$ cat src/rtl/display_pkg.sv
// Shared types and helpers for the display pipeline blocks.
package display_pkg;

    typedef struct packed {
        logic cursor;
        logic underline;
        logic reverse;
    } GlyphAttr_t;

    typedef enum logic [1:0] {
        IDLE    = 2'd0,
        SETUP   = 2'd1,
        WRITE   = 2'd2,
        ADVANCE = 2'd3
    } GlyphRasterState_t;

    // Framebuffer words between vertically adjacent pixels of a glyph.
    function automatic int row_stride(input int columns, input int glyph_w);
        return columns * glyph_w;
    endfunction

endpackage

$ cat src/rtl/glyph_pixel_colour.sv
// Colour of one glyph pixel: bitmap bit, underline override, reverse/cursor swap, fg/bg select.
module glyph_pixel_colour
    import display_pkg::*;
#(
    parameter int GLYPH_W       = 8,
    parameter int GLYPH_H       = 16,
    parameter int PIXEL_W       = 32,
    parameter int UNDERLINE_ROW = GLYPH_H - 2,
    parameter int XW            = 3,
    parameter int YW            = 4
) (
    input  logic [GLYPH_W*GLYPH_H-1:0] shape,
    input  logic [PIXEL_W-1:0]         fg,
    input  logic [PIXEL_W-1:0]         bg,
    input  logic [2:0]                 attr,
    input  logic [XW-1:0]              x,
    input  logic [YW-1:0]              y,
    output logic [PIXEL_W-1:0]         colour
);

    localparam int IW = $clog2(GLYPH_W * GLYPH_H);

    GlyphAttr_t    attr_s;
    logic [IW-1:0] bit_idx;
    logic          pixel_on;
    logic          swap;

    // Bitmap is row-major with pixel (0,0) in the MSB.
    always_comb begin
        attr_s   = GlyphAttr_t'(attr);
        bit_idx  = IW'(GLYPH_W * GLYPH_H - 1) - (IW'(y) * IW'(GLYPH_W) + IW'(x));
        pixel_on = shape[bit_idx] | (attr_s.underline && (y == YW'(UNDERLINE_ROW)));
        swap     = attr_s.reverse ^ attr_s.cursor;
        colour   = (pixel_on ^ swap) ? fg : bg;
    end

endmodule

$ cat src/rtl/glyph_raster_writer.sv
// Accepts one character cell and writes all of its pixels to the SRAM framebuffer,
// one handshaked SRAM access per pixel, walking the address incrementally.
module glyph_raster_writer
    import display_pkg::*;
#(
    parameter int GLYPH_W       = 8,
    parameter int GLYPH_H       = 16,
    parameter int COLUMNS       = 80,
    parameter int ADDR_W        = 20,
    parameter int PIXEL_W       = 32,
    parameter int UNDERLINE_ROW = GLYPH_H - 2
) (
    input  logic                       clk,
    input  logic                       rst,
    input  logic                       req_valid,
    output logic                       req_ready,
    input  logic [GLYPH_W*GLYPH_H-1:0] req_shape,
    input  logic [PIXEL_W-1:0]         req_fg,
    input  logic [PIXEL_W-1:0]         req_bg,
    input  logic [2:0]                 req_attr,
    input  logic [ADDR_W-1:0]          req_base,
    output logic [ADDR_W-1:0]          sram_addr,
    output logic [PIXEL_W-1:0]         sram_dout,
    output logic                       sram_den,
    output logic                       sram_we_n,
    output logic                       sram_oe_n,
    input  logic                       sram_done,
    output logic                       busy,
    output logic                       done
);

    localparam int XW = (GLYPH_W > 1) ? $clog2(GLYPH_W) : 1;
    localparam int YW = (GLYPH_H > 1) ? $clog2(GLYPH_H) : 1;
    localparam logic [ADDR_W-1:0] ROW_STRIDE = ADDR_W'(row_stride(COLUMNS, GLYPH_W));

    localparam logic [1:0] S_IDLE    = 2'(IDLE);
    localparam logic [1:0] S_SETUP   = 2'(SETUP);
    localparam logic [1:0] S_WRITE   = 2'(WRITE);
    localparam logic [1:0] S_ADVANCE = 2'(ADVANCE);

    logic [1:0]                 state_reg;
    logic [GLYPH_W*GLYPH_H-1:0] shape_reg;
    logic [PIXEL_W-1:0]         fg_reg;
    logic [PIXEL_W-1:0]         bg_reg;
    logic [2:0]                 attr_reg;
    logic [ADDR_W-1:0]          base_reg;
    logic [XW-1:0]              x_reg;
    logic [YW-1:0]              y_reg;
    logic [ADDR_W-1:0]          row_addr_reg;
    logic [ADDR_W-1:0]          sram_addr_reg;
    logic [PIXEL_W-1:0]         sram_dout_reg;
    logic                       done_reg;

    logic [XW-1:0]      x_next;
    logic [YW-1:0]      y_next;
    logic               x_wrap;
    logic               last_pixel;
    logic [PIXEL_W-1:0] colour_next;

    // Coordinates of the pixel to be presented in the coming WRITE.
    always_comb begin
        x_next     = '0;
        y_next     = y_reg;
        x_wrap     = 1'b0;
        last_pixel = (x_reg == XW'(GLYPH_W - 1)) && (y_reg == YW'(GLYPH_H - 1));
        if (state_reg == S_SETUP) begin
            y_next = '0;
        end else if (x_reg == XW'(GLYPH_W - 1)) begin
            x_wrap = 1'b1;
            y_next = y_reg + YW'(1);
        end else begin
            x_next = x_reg + XW'(1);
        end
    end

    glyph_pixel_colour #(
        .GLYPH_W      (GLYPH_W),
        .GLYPH_H      (GLYPH_H),
        .PIXEL_W      (PIXEL_W),
        .UNDERLINE_ROW(UNDERLINE_ROW),
        .XW           (XW),
        .YW           (YW)
    ) u_pixel (
        .shape (shape_reg),
        .fg    (fg_reg),
        .bg    (bg_reg),
        .attr  (attr_reg),
        .x     (x_next),
        .y     (y_next),
        .colour(colour_next)
    );

    always_ff @(posedge clk) begin
        if (rst) begin
            state_reg     <= S_IDLE;
            x_reg         <= '0;
            y_reg         <= '0;
            row_addr_reg  <= '0;
            sram_addr_reg <= '0;
            sram_dout_reg <= '0;
            done_reg      <= 1'b0;
        end else begin
            done_reg <= 1'b0;
            case (state_reg)
                S_IDLE: begin
                    if (req_valid) begin
                        shape_reg <= req_shape;
                        fg_reg    <= req_fg;
                        bg_reg    <= req_bg;
                        attr_reg  <= req_attr;
                        base_reg  <= req_base;
                        state_reg <= S_SETUP;
                    end
                end
                S_SETUP: begin
                    x_reg         <= '0;
                    y_reg         <= '0;
                    row_addr_reg  <= base_reg;
                    sram_addr_reg <= base_reg;
                    sram_dout_reg <= colour_next;
                    state_reg     <= S_WRITE;
                end
                S_WRITE: begin
                    if (sram_done) begin
                        if (last_pixel) begin
                            done_reg  <= 1'b1;
                            state_reg <= S_IDLE;
                        end else begin
                            state_reg <= S_ADVANCE;
                        end
                    end
                end
                S_ADVANCE: begin
                    // Address steps by one within a row and by the stride on a row change;
                    // both wrap at 2^ADDR_W.
                    x_reg <= x_next;
                    y_reg <= y_next;
                    if (x_wrap) begin
                        row_addr_reg  <= row_addr_reg + ROW_STRIDE;
                        sram_addr_reg <= row_addr_reg + ROW_STRIDE;
                    end else begin
                        sram_addr_reg <= sram_addr_reg + ADDR_W'(1);
                    end
                    sram_dout_reg <= colour_next;
                    state_reg     <= S_WRITE;
                end
                default: state_reg <= S_IDLE;
            endcase
        end
    end

    assign req_ready = (state_reg == S_IDLE);
    assign busy      = (state_reg != S_IDLE);
    assign done      = done_reg;
    assign sram_addr = sram_addr_reg;
    assign sram_dout = sram_dout_reg;
    assign sram_den  = (state_reg == S_WRITE);
    assign sram_we_n = (state_reg != S_WRITE);
    assign sram_oe_n = 1'b1;

endmodule

$ cat config.mk
export PLATFORM = ihp-sg13g2
export DESIGN_NAME = glyph_raster_writer
export DESIGN_NICKNAME = d
export VERILOG_FILES = /design/src/rtl/display_pkg.sv /design/src/rtl/glyph_pixel_colour.sv /design/src/rtl/glyph_raster_writer.sv
export SDC_FILE = /design/constraint.sdc
export NUM_CORES = 1
export LEC_CHECK = 0
export ABC_CLOCK_PERIOD_IN_PS = 3700
export BUFFER_PORTS_ARGS = -buffer_cell sg13g2_buf_4
export CORE_ASPECT_RATIO = 0.8
export CORE_MARGIN = 22
export CORE_UTILIZATION = 61
export CTS_CLUSTER_DIAMETER = 30
export DETAILED_ROUTE_END_ITERATION = 16
export GPL_TIMING_DRIVEN = 1
export PLACE_DENSITY = 0.95
export SLEW_MARGIN = 20
export SYNTH_ARGS = -nofsm -noshare
export SYNTH_HDL_FRONTEND = slang
export SYNTH_SLANG_ARGS = --single-unit
$ cat constraint.sdc
create_clock -name clk -period 3.7 [get_ports clk]
set_input_delay 0.555 -clock clk [delete_from_list [all_inputs] [get_ports clk]]
set_output_delay 0.555 -clock clk [all_outputs]
set_load 0.01 [all_outputs]
==> results of run 1 <==
[stage by stage]
step,hold WS [ps],utilization
finish,307,0.869
CTS,307,0.869
detailed placement,291,0.754
global route,299,0.869
floorplan,277,-
global placement,287,0.754
[cells by family (layout without fill, tap and decap cells)]
| group | after synthesis | in the layout | synth area share |
|---|---|---|---|
| buf+inv | 170 | 612 | 0.0508 |
| xor+xnor | 27 | 27 | 0.0149 |
| mux | 250 | 250 | 0.177 |
| flops | 297 | 297 | 0.552 |
| compound gates | 257 | 257 | 0.101 |
| simple gates | 324 | 324 | 0.105 |
| other cells | 1 | 298 | 0.000275 |
[Yosys cell counts (2+ instances only)]
cell type / count / area (um^2)
sg13g2_a22oi_1: 26 / 282
sg13g2_nand2_1: 79 / 573
sg13g2_xor2_1: 10 / 145
sg13g2_nor4_1: 7 / 76.2
sg13g2_buf_8: 10 / 236
sg13g2_nand4_1: 7 / 76.2
sg13g2_nand3b_1: 8 / 102
sg13g2_o21ai_1: 108 / 980
sg13g2_buf_4: 3 / 43.5
sg13g2_nand3_1: 29 / 263
sg13g2_and2_1: 12 / 109
sg13g2_nor2_1: 97 / 704
sg13g2_a221oi_1: 46 / 668
sg13g2_nor3_1: 33 / 299
sg13g2_nand2_2: 3 / 32.7
sg13g2_mux2_1: 244 / 4430
sg13g2_and4_1: 10 / 145
sg13g2_buf_1: 79 / 573
sg13g2_a21o_1: 9 / 114
sg13g2_or2_1: 6 / 54.4
sg13g2_xnor2_1: 17 / 247
sg13g2_nand2b_1: 16 / 145
sg13g2_nor2b_1: 5 / 45.4
sg13g2_and3_1: 3 / 38.1
sg13g2_inv_1: 61 / 332
sg13g2_nor2_2: 4 / 43.5
sg13g2_or4_1: 2 / 29.0
sg13g2_mux4_1: 6 / 229
sg13g2_buf_2: 17 / 154
sg13g2_a21oi_1: 68 / 617
sg13g2_dfrbpq_1: 297 / 14500
[metal layers]
layer	share of wire	up-vias	track usage
Metal1	-	6053	-
Metal2	0.50	6400	0.414
Metal3	0.39	1119	0.215
Metal4	0.11	41	0.0238
Metal5	0.0054	-	0.000486
[power breakdown]
group / internal (mW) / switching [mW]
sequential: 5.12 / 0.337
combinational: 0.645 / 0.594
clock: 4.09 / 1.50
total: 9.85 / 2.43
[cell type report]
class | count | area, um^2 | area share
flip-flops and latches | 297 | 14500 | 0.389
multi-input cells | 858 | 10500 | 0.280
repair buffers | 403 | 4920 | 0.132
clock buffers | 109 | 4700 | 0.126
tie cells | 298 | 2160 | 0.0578
inverters | 61 | 332 | 0.00888
clock inverters | 39 | 245 | 0.00655
[cells in the final DEF, fill, tap and decap left out, types with 8 or more instances in the layout]
cell             instances
sg13g2_tiehi           298
sg13g2_buf_8            11
sg13g2_a221oi_1         46
sg13g2_inv_1            84
sg13g2_nand3_1          29
sg13g2_and2_1           12
sg13g2_nand2b_1         16
sg13g2_and4_1           10
sg13g2_buf_16           98
sg13g2_inv_2            15
sg13g2_dfrbpq_1        297
sg13g2_buf_1           128
sg13g2_nor2_1           97
sg13g2_xor2_1           10
sg13g2_mux2_1          244
sg13g2_a21oi_1          68
sg13g2_nand2_1          79
sg13g2_a21o_1            9
sg13g2_a22oi_1          26
sg13g2_nand3b_1          8
sg13g2_buf_4           275
sg13g2_nor3_1           33
sg13g2_o21ai_1         108
sg13g2_xnor2_1          17
[worst max-delay path by stage]
stage	end	slack [ps]	depth (start not counted)
2_1_floorplan	sram_dout[10]	1700	16
3_3_place_gp	sram_dout[24]	910	14
4_1_cts	sram_dout[24]	380	14
6_report	sram_dout[24]	250	14
3_5_place_dp	sram_dout[27]	720	14
5_1_grt	sram_dout[25]	150	14
[worst reg2reg max path, stage by stage (launching register included)]
cell and delay, ps:
sg13g2_dfrbpq_1 270, sg13g2_buf_1 270, sg13g2_and2_2 210, sg13g2_buf_1 210
sg13g2_xnor2_1 320, sg13g2_nand2_2 240, sg13g2_nand2_1 110, sg13g2_nand3_1 150
sg13g2_a221oi_1 220, sg13g2_a221oi_1 150, sg13g2_a22oi_1 230, sg13g2_mux2_1 310
sg13g2_buf_1 160, sg13g2_buf_1 180, sg13g2_a221oi_1 240
==> impl.org, run 1 <==
** Worst setup path
- The endpoint identified for the worst register-to-register timing path is sram_dout[24].
- The startpoint identified for the worst register-to-register timing path is x_reg[1].
- Among the stages of the critical path, the cell type that occurs most often is sg13g2_buf_1.
- The largest single stage delay on the critical path is 320 ps.
- Category of the critical setup timing path :: reg2reg
- The slowest stage of the critical path belongs to the cell sg13g2_xnor2_1.
- The cell family contributing the most delay on the critical path is compound AO/OA/AOI/OAI gates.
- Data arrival time of the critical path :: between 3000 and 4000 ps
- STA classifies the critical path endpoint as a register.
- Worst Path Buf+Inv :: 4
- Along the worst path, the maximum fanout reaches 8.
- At the worst endpoint, the required time is roughly 4000 ps.
- R2R Setup Slk :: around 250 ps
- Traced cell by cell, the critical path runs through buf_1 > and2_2 > buf_1 > xnor2_1 > nand2_2 > nand2_1 > nand3_1 > a221oi_1 > a221oi_1 > a22oi_1 > mux2_1 > buf_1 > buf_1 > a221oi_1.
- Depth of the most critical reg-to-reg path :: 14
- CP Launch Point :: x_reg[1]
- Critical path startpoint category :: register

** Floorplanning
- Number of primary I/O pins :: 277
- The core region is 43,000 um^2.
- The die is roughly 230 um tall.
- Starting Density :: 0.613
- Die Outline Area :: 63,600 um^2
- Number of tap cells inserted :: 0
- The floorplan has 49 rows.
- Measured along the x axis, the die boundary spans 276 um.

** Clocking
- TritonCTS clock tree :: done
- Clock tree synthesis found a total of 297 sinks.
- The clock tree synthesis step divided the H-tree into 4 levels.
- Root cell of the clock tree :: sg13g2_buf_8
- Hold Buf Count CTS :: 0
- Clock buffer count from CTS :: 86
- In this run the deepest clock path goes through 3 buffers.
- Clock Pin Slew Worst Setup and Hold Paths :: 20 ps
- Post-CTS repair timing setup buffer count :: 0
- Worst-skew pair later-pin latency :: 400 ps
- The number of gates resized after CTS was 0.

** Timing
- Setup slack closes at 253 ps.
- Setup violations remaining at the end of the flow were counted as 0.
- Final Max Tran Viols :: 0
- In the finished design, the share of the clock period the worst path needs comes to 0.932.
- Setup repair after global routing left no endpoint under its margin.
- Setup total negative slack on the finished layout was measured at 0 ps.
- Subtracting the final worst setup slack from the clock period gives 3450 ps.
- Post-route clock skew :: 8.74 ps
- Headroom to the max-slew limit came out at 0.796.
- Total count of hold-check failures in the final report :: 0
- The number of max-fanout violations in the final report is 1.
- Slew at the pin closest to its max-slew limit :: slightly above 500 ps
- For this run, the top clock speed supported by timing is between 0.2 and 0.3 GHz.

** Routing
- Starting DRT DRC Count :: 1,297
- After detailed routing, the number of vias per cell comes to roughly 6.6.
- For this block, the via count after detailed routing is 13.6k.
- Wire segments on Metal3 add up to 29,600 um in the final route.
- Detailed routing placed a total of 8350 um of wire on Metal4.
- Dividing the detail-routed wire length by the instance count gives 37.1 um.
- The first detailed-routing pass took 5 iterations.
- Final WL :: roughly 77,000 um
- In the final routing, the length of wire on Metal2 measures 38,200 um.
- Post-detailed-route DRC marker count :: 0
- The detail route stage leaves a number of antenna-violating nets equal to 0.

** Synth
- Sequential element share of the synthesized area :: 0.552
- Synthesis warning total :: 1
- Synthesis instantiated 35 different standard cells from the library.
- Total standard cell area after synthesis :: 26,400 um^2
- Syn Area/Cell :: 19.9 um^2
- In the synthesized netlist the dominant register cell turns out to be sg13g2_dfrbpq_1.
- Counting flops and latches in the post-synthesis netlist gives 297.
- Instance count of the mapped netlist :: approximately 1.3k

** Outcome
- Run status :: finished, violations left
- Failing checks :: max-fanout violations

** Finish
- The net count of the finished layout is 2,224.
- With fillers left out, the area of the finished cells amounts to 37,400 um^2.
- N_diodes :: 0
- Max FFs per register :: 128
- Relative area change from synthesis to final layout :: 41.8%
- Fraction of layout instances using a drive strength above 1 :: 0.198
- Cell Count, Final, Fillers Out :: 2,065
- Counting the fill cells in the layout gives 1,107.

** Worst hold path
- Path class of the lowest-slack min-delay path :: reg2reg
- The worst hold path begins at sram_addr[14].
- Worst hold path stage count :: 2
- For hold timing, the worst endpoint is sram_addr[14].

** GRT
- Entering global routing, the biggest net connects 17 pins.
- The number of global-route vias before repair was 13.5k.
- The first global-routing pass estimated 112,000 um of wire.
- Gr usage total :: 0.157
- Congestion Overflow GR :: 0
- The initial antenna violation count is 0.

** Power and ir drop
- Summing internal, switching and leakage power gives 12.3 mW.
- LEAKAGE :: between 700 and 800 nW
- Pwr/cell area :: between 300 and 400 nW/um^2
- Worst supply voltage drop on vdd :: 0.0188 V

** Placed design
- The congestion estimate from routability-driven global placement came to 0.589.
- Number of instances in the placed design :: 1,917
- Summing all placed instances gives a cell area of 32,400 um^2.
- Input and output buffers added on the ports amount to 275.
- Half-perimeter wire length after placement :: between 50,000 and 60,000 um
- At the placement stage, the worst setup path has a slack of 717 ps.

** Job
- Max-cap check violation count :: 0
Power figures use the tool's default switching activity.
==> run 2: changes to the inputs <==
--- a/config.mk
+++ b/config.mk
@@ -8,7 +8,7 @@
 export ABC_CLOCK_PERIOD_IN_PS = 3700
 export BUFFER_PORTS_ARGS = -buffer_cell sg13g2_buf_4
 export CORE_ASPECT_RATIO = 0.8
-export CORE_MARGIN = 22
+export CORE_MARGIN = 20
 export CORE_UTILIZATION = 61
 export CTS_CLUSTER_DIAMETER = 30
 export DETAILED_ROUTE_END_ITERATION = 16
==> run 2 against run 1 <==
The flow still finishes with violations (max-fanout violations). Core utilization rose by 2.1 points. First-iteration DRC count fell by 1.2%. Worst setup slack improved by 250 ps. Register-to-register slack improved by 250 ps. Die area fell by 3.2%. Non-clock buffer count rose by 4. Sequential cell count did not move. Hold slack got worse by 4.0 ps. Sequential power barely moved. Largest cell class unchanged. Largest power group unchanged. Highest routed layer unchanged.
==> impl.org, run 2 (synthesis results as in run 1) <==
** Outcome
- Run status :: finished, violations left
- Failing checks :: max-fanout violations

** Timing
- The pin slew with the least headroom to its limit came to 467 ps (-44.4 ps).
- Setup repair after global routing left no endpoint under its margin.
- Setup violations, final :: 0 (unchanged)
- Final worst-path setup slack :: 505 ps (+252 ps)
- Pins over their fanout limit :: 1 (unchanged)
- Tightest hold margin :: 303 ps (-3.97 ps)
- The worst setup skew after layout was 9.88 ps (+1.14 ps).
- The time the worst path needs with I/O delays and setup is 3200 ps (-252 ps).
- Portion of the clock cycle consumed by the worst path in the final layout :: 0.864 (-0.0681)
- Peak Freq :: 0.313 GHz (+7.9%)
- The number of endpoints with negative hold slack in the final report was 0 (unchanged).
- The total count of max-transition violations in the final report is 0 (unchanged).
- The relative slew slack came to 0.814 (+0.0177).
- The sum of negative setup slack is 0 ps (unchanged).

** Clocking
- The CTS buffer count came to 87 (+1.2%).
- Root cell of the clock tree :: sg13g2_buf_8
- The number of resized instances in the post-cts repair step is 0 (unchanged).
- Clock Pin Slew Worst Setup and Hold Paths :: 20 ps (about the same)
- H-tree depth :: 4 (unchanged)
- Worst-skew pair later-pin latency :: 400 ps (about the same)
- TritonCTS built the clock tree.
- Clock sink count :: 297 (unchanged)
- The number of buffers inserted for hold repair after clock tree synthesis is 0 (unchanged).
- The number of post-CTS setup repair buffers was 0 (unchanged).
- The maximum count of clock buffers along a single path is 3 (unchanged).

** Floorplanning
- The die extent in y is 226 um (-1.7%).
- Number of tap cells inserted :: 0 (unchanged)
- The die extent in x came to 272 um (-1.4%).
- The number of standard-cell rows in the floorplan came to 48 (-2.0%).
- Core footprint :: 42,200 um^2 (-2.0%)
- Die Outline Area :: 61,600 um^2 (-3.2%)
- Number of primary I/O pins :: 277 (unchanged)
- Starting Density :: 0.626 (+0.0128)

** GRT
- Congestion Overflow GR :: 0 (unchanged)
- Number of antenna violations at the first check in global routing :: 0 (unchanged)
- The first-pass GRT wire length came to 110,000 um (-1.7%).
- Number of global-route vias before repair :: 13.4k (-0.61%)
- The total global routing track utilization is 0.157 (+0.000233).
- The pin count of the biggest net entering global routing was 17 (unchanged).

** Worst setup path
- The endpoint identified for the worst register-to-register timing path is sram_dout[24].
- The cell depth of the worst flop-to-flop path was 13 (-1).
- R2r startpoint :: state_reg[0]
- The worst setup path is launched from a register.
- The largest fanout on the critical path came to 8 (unchanged).
- The setup slack of the most critical reg-to-reg path was 500 ps (+250 ps).
- CP Capture Type :: register
- Category of the critical setup timing path :: reg2reg
- Worst path required time :: 3920 ps (about the same)
- Data arrival time of the critical path :: 3410 ps (-260 ps)

** Power and ir drop
- Power after layout :: 12.4 mW (+0.66%)
- The power per cell area was 330 nW/um^2 (+0.36%).
- LEAKAGE :: 726 nW (-6.3%)
- Worst supply voltage drop on vdd :: 0.00570 V (-70%)

** Finish
- N_diodes :: 0 (unchanged)
- The fraction of final layout cells with drive strength greater than 1 is 0.203 (+0.00503).
- Cell Count, Final, Fillers Out :: 2,068 (+0.15%)
- Leaving out fill and tap cells, the most frequent cell in the layout is sg13g2_tiehi.
- In the layout the commonest cells are 298 x sg13g2_tiehi, 297 x sg13g2_dfrbpq_1, 275 x sg13g2_buf_4.
- The cell area after layout was 37,500 um^2 (+0.30%).
- The number of flip-flops under the largest register name came to 128 (unchanged).
- Final Net Count :: 2,229 (+0.22%)
- Relative area change from synthesis to final layout :: 42.2%
- The fraction of the core area covered by cells at the end of the flow was 0.890 (+0.0207).

** Routing
- The mean number of vias per cell was 6.58 (-0.12%).
- The routed wire length came to 74,900 um (-2.2%).
- Count of vias placed by the detailed router :: 13.6k (+0.029%)
- Post-detailed-route DRC marker count :: 0 (unchanged)
- Final ANT Viol Nets :: 0 (unchanged)
- The first-iteration detailed-routing DRC count was 1,281 (-1.2%).
- The routed wire length per instance was 36.2 um (-2.3%).
- The iteration count of the initial detailed-routing pass is 5 (unchanged).

** Job
- The number of max-capacitance violations reported was 0 (unchanged).

** Placed design
- Number of instances in the placed design :: 1,921 (+0.21%)
- The count of input and output buffers is 275 (unchanged).
- The global placer's final weighted congestion came to 0.590 (+0.25%).
- Standard cell area after detailed placement :: 32,500 um^2 (about the same)
- Worst setup slack after placement :: 735 ps (+18.3 ps)
- The post-detailed-placement half-perimeter wirelength was 50,000 um (-1.6%).

** Worst hold path
- The worst hold path cell count came to 2 (unchanged).
- The worst hold path begins at row_addr_reg[4].
- The tightest min-delay check is of the reg2reg type.
- The worst hold path terminates at row_addr_reg[4].
## run 2: changes by cell type in the layout (fill, tap and decap cells not counted), sizes merged
| cell | before | now |
|---|---|---|
| buf | 512 | 517 |
| inv | 100 | 98 |
## run 2: layer usage
layer,vias up,GRT usage,wire length (um)
Metal2,6575,0.416,38600
Metal3,961,0.219,29300
Metal1,6054,-,-
Metal5,-,0,220
Metal4,27,0.0129,6700
## run 2: power by group
part / internal (mW) / total, mW / switching, mW
clock network: 4.14 / 5.69 / 1.55
logic: 0.646 / 1.22 / 0.579
registers: 5.12 / 5.46 / 0.335
## run 2: worst max path at each step
stage / slack [ps] / cells after the start / from / to
floorplan: 1700 / 16 / x_reg[1] / sram_dout[10]
global placement: 890 / 13 / state_reg[0] / sram_dout[17]
detailed placement: 740 / 13 / state_reg[0] / sram_dout[16]
CTS: 610 / 13 / state_reg[0] / sram_dout[24]
global route: 340 / 13 / state_reg[0] / sram_dout[24]
finish: 500 / 13 / state_reg[0] / sram_dout[24]
## run 2: cell type report
type / instances / area [um^2]
Clock buffer: 110 / 4750
Clock inverter: 37 / 281
Fill cell: 982 / 4640
Inverter: 61 / 332
Multi-Input combinational cell: 858 / 10500
Sequential cell: 297 / 14500
Tie cell: 298 / 2160
Timing Repair Buffer: 407 / 4950
## run 2: worst max-delay path: stages (launching register included)
cell	delay, ps
sg13g2_dfrbpq_1	260
sg13g2_nor2b_1	400
sg13g2_buf_1	260
sg13g2_or2_1	220
sg13g2_mux2_1	200
sg13g2_a221oi_1	160
sg13g2_nand2b_1	90
sg13g2_a221oi_1	210
sg13g2_o21ai_1	130
sg13g2_a22oi_1	200
sg13g2_mux2_1	250
sg13g2_buf_1	180
sg13g2_buf_1	180
sg13g2_a221oi_1	260
==> run 3: changes to the inputs <==
--- a/config.mk
+++ b/config.mk
@@ -7,9 +7,11 @@
 export LEC_CHECK = 0
 export ABC_CLOCK_PERIOD_IN_PS = 3700
 export BUFFER_PORTS_ARGS = -buffer_cell sg13g2_buf_4
+export CELL_PAD_IN_SITES_DETAIL_PLACEMENT = 0
+export CELL_PAD_IN_SITES_GLOBAL_PLACEMENT = 2
 export CORE_ASPECT_RATIO = 0.8
 export CORE_MARGIN = 20
-export CORE_UTILIZATION = 61
+export CORE_UTILIZATION = 42
 export CTS_CLUSTER_DIAMETER = 30
 export DETAILED_ROUTE_END_ITERATION = 16
 export GPL_TIMING_DRIVEN = 1
==> run 3 against run 2 <==
The run still ends with max-fanout violations unresolved. Cell area is 2.6% higher. Worst setup slack improved by 200 ps. First-iteration DRC count decreased by 52%. Critical path type unchanged. Critical endpoint is now sram_dout[6].
==> impl.org, run 3 (synthesis results as in run 1) <==
** Outcome
- The run finished, with violations left.
- The final reports fail on max-fanout violations.

** Clocking
- The number of buffers inserted for hold repair after clock tree synthesis came to 0 (unchanged).
- TritonCTS clock tree :: done
- The root buffer cell chosen for the clock tree is sg13g2_buf_16.
- Clock sink count :: 297 (unchanged)
- Clock buffer count from CTS :: 102 (+17%)
- The number of post-CTS setup repair buffers was 0 (unchanged).
- The clock latency at the later pin of the worst-skew pair was 320 ps (-80 ps).
- The post-CTS clock slew at the launch and capture registers of the worst setup and hold paths came to 20 ps (about the same).
- Post-cts gate resize count :: 0 (unchanged)
- The number of levels in the clock H-tree was 4 (unchanged).
- Number of buffers on the longest clock path :: 3 (unchanged)

** Floorplanning
- The number of ports placed on the die boundary was 277 (unchanged).
- Die Outline Area :: 84,600 um^2 (+37%)
- Core footprint :: 61,400 um^2 (+46%)
- The starting utilization of the core area was 0.430 (-0.196).
- The number of standard-cell rows in the floorplan is 58 (+21%).
- The die extent in x was 320 um (+18%).
- Chip Height :: 264 um (+17%)
- The number of well-tap cells placed was 0 (unchanged).

** Routing
- Routed vias/inst :: 5.57 (-15%)
- Initial DRT Pass Iterations :: 5 (unchanged)
- Wire length on Metal2 :: 33,400 um (-13%)
- Metal3 Routed Length :: 28,800 um (-1.6%)
- The wire length on Metal4 was 1570 um (-77%).
- Final WL :: 64,000 um (-15%)
- The routed wire length per instance came to 30.5 um (-16%).
- Post-detailed-route DRC marker count :: 0 (unchanged)
- The post-detailed-route count of antenna-violating nets came to 0 (unchanged).
- The total number of vias was 11.7k (-14%).
- The first-iteration detailed-routing DRC count was 613 (-52%).

** Timing
- Tightest hold margin :: 296 ps (-6.36 ps)
- Pins over their fanout limit :: 1 (unchanged)
- Tightest slew margin relative to the limit :: 0.773 (-0.0402)
- Final Max Tran Viols :: 0 (unchanged)
- Time the final worst path needs with I/O delays and setup :: 3000 ps (-199 ps)
- Post-route clock skew :: 7.89 ps (-1.98 ps)
- The final period utilization is 0.810 (-0.0536).
- Peak Freq :: 0.334 GHz (+6.6%)
- Slew at the pin closest to its max-slew limit :: 568 ps (+101 ps)
- Total count of hold-check failures in the final report :: 0 (unchanged)
- Final-layout setup total negative slack :: 0 ps (unchanged)
- Unrepaired setup endpoints after global routing :: false
- Setup violations, final :: 0 (unchanged)

** Job
- Max-cap check violation count :: 0 (unchanged)

** Finish
- N_diodes :: 0 (unchanged)
- Leaving out fill and tap cells, the most frequent cells in the layout are 298 x sg13g2_tiehi, 297 x sg13g2_dfrbpq_1, 275 x sg13g2_buf_4.
- Fraction of layout instances using a drive strength above 1 :: 0.214 (+0.0114)
- Max FFs per register :: 128 (unchanged)
- The post-layout net count was 2,243 (+0.63%).
- From synthesis to final layout, the design area changed by 45.9%.
- The cell area after layout is 38,500 um^2 (+2.6%).
- Leaving out fill and tap cells, the most frequent cell in the layout is sg13g2_tiehi.
- Layout fillers :: 2,918 (+200%)

** Worst setup path
- Maximum net fanout on the critical path :: 8 (unchanged)
- The worst endpoint data arrival time came to 3160 ps (-250 ps).
- Worst path required time :: 3860 ps (-60 ps)
- The largest individual stage delay along the critical path comes from the cell sg13g2_o21ai_1.
- Walking the worst path, the cells encountered are buf_1 > buf_1 > nand3_1 > o21ai_1 > a21oi_1 > a221oi_1 > o21ai_1 > a22oi_1 > mux2_1 > buf_1 > buf_1 > a221oi_1.
- Worst Path Buf+Inv :: 4 (+1)
- CP top delay family :: compound AO/OA/AOI/OAI gates
- The worst setup path is captured at a register.
- The maximum cell stage delay along the critical path is 460 ps (+60 ps).
- The most numerous cell type found on the critical path is sg13g2_buf_1.
- Category of the critical setup timing path :: reg2reg
- STA classifies the critical path startpoint as a register.

** Placed design
- The global placer's final weighted congestion came to 0.574 (-2.7%).
- The post-detailed-placement half-perimeter wirelength was 50,500 um (+0.98%).
- The count of input and output buffers is 275 (unchanged).
- The total cell area at the placement stage is 32,500 um^2 (unchanged).

** GRT
- Number of global-route vias before repair :: 12.7k (-5.6%)
- Gr usage total :: 0.0983 (-0.0585)
- The initial antenna violation count was 0 (unchanged).
- The first-pass GRT wire length came to 95,200 um (-13%).
- The total overflow reported by the global router is 0 (unchanged).
- Maximum number of pins on one net before global-route repair :: 17 (unchanged)

** Power and ir drop
- The part of the total power dissipated in the clock network is 0.501 (+0.041).
- Flop pwr share :: 0.412 (-0.029)
- The cell internal power dissipation is 10.7 mW (+8.1%).
- The switching component of the power was 2.43 mW (-1.1%).
- The post-route total power came to 13.1 mW (+6.3%).
- LEAKAGE :: 1790 nW (+150%)
- Part of the total power dissipated in combinational logic :: 0.087 (-0.012)
- The switching power share of the total came to 0.185 (-0.0138).
- The power per cell area came to 342 nW/um^2 (+3.6%).
- The maximum VDD drop was 0.00403 V (-29%).

** Worst hold path
- The min-delay analysis places its worst path in the category reg2reg.
[run 3: per-layer routing]
layer   GRT usage  vias up  part of all wire
Metal5   0.000242        -            0.0019
Metal4   0.000970       22             0.024
Metal3      0.162      256              0.45
Metal2      0.238     5304              0.52
Metal1          -     6113                 -
[run 3: metrics by stage]
step | instances | setup slack, ps | utilization
6_report | 2098 | 703 | 0.627
5_1_grt | 2098 | 494 | 0.627
4_1_cts | 2098 | 713 | 0.627
3_5_place_dp | 1920 | 799 | 0.529
3_3_place_gp | 1920 | 844 | 0.529
2_1_floorplan | 1623 | 1700 | -
[run 3: final cells by class]
class	instances	area [um^2]	share of cell area
clock inverter	47	334	0.00867
tie	298	2160	0.0562
timing repair buffer	406	4950	0.129
clock buffer	131	5680	0.148
sequential	297	14500	0.378
inverter	61	332	0.00863
multi-input combinational	858	10500	0.272
[run 3: worst reg2reg max path, delay by kind of cell, from the launching register on]
family	cells	stage delay [ps]
flops	1	230
compound gates	6	1350
simple gates	1	250
mux	1	270
buf+inv	4	730
[run 3: power groups by stage]
stage	sequential, mW	clock (mW)	combinational [mW]
finish	5.41	6.58	1.15
global route	5.47	6.78	1.26
CTS	5.43	6.61	1.15
detailed placement	5.45	0	1.13
global placement	5.44	0	1.11
floorplan	5.31	0	0.780
[run 3: path summary, 6_finish.rpt]
path                                  from            end  slack [ps]  cells after the start
worst max-delay path              x_reg[1]   sram_dout[6]         700                     12
worst min-delay path            bg_reg[23]  sram_dout[23]         300                      2
worst max register to register    x_reg[1]   sram_dout[6]         700                     12
worst min register to register  bg_reg[23]  sram_dout[23]         300                      2
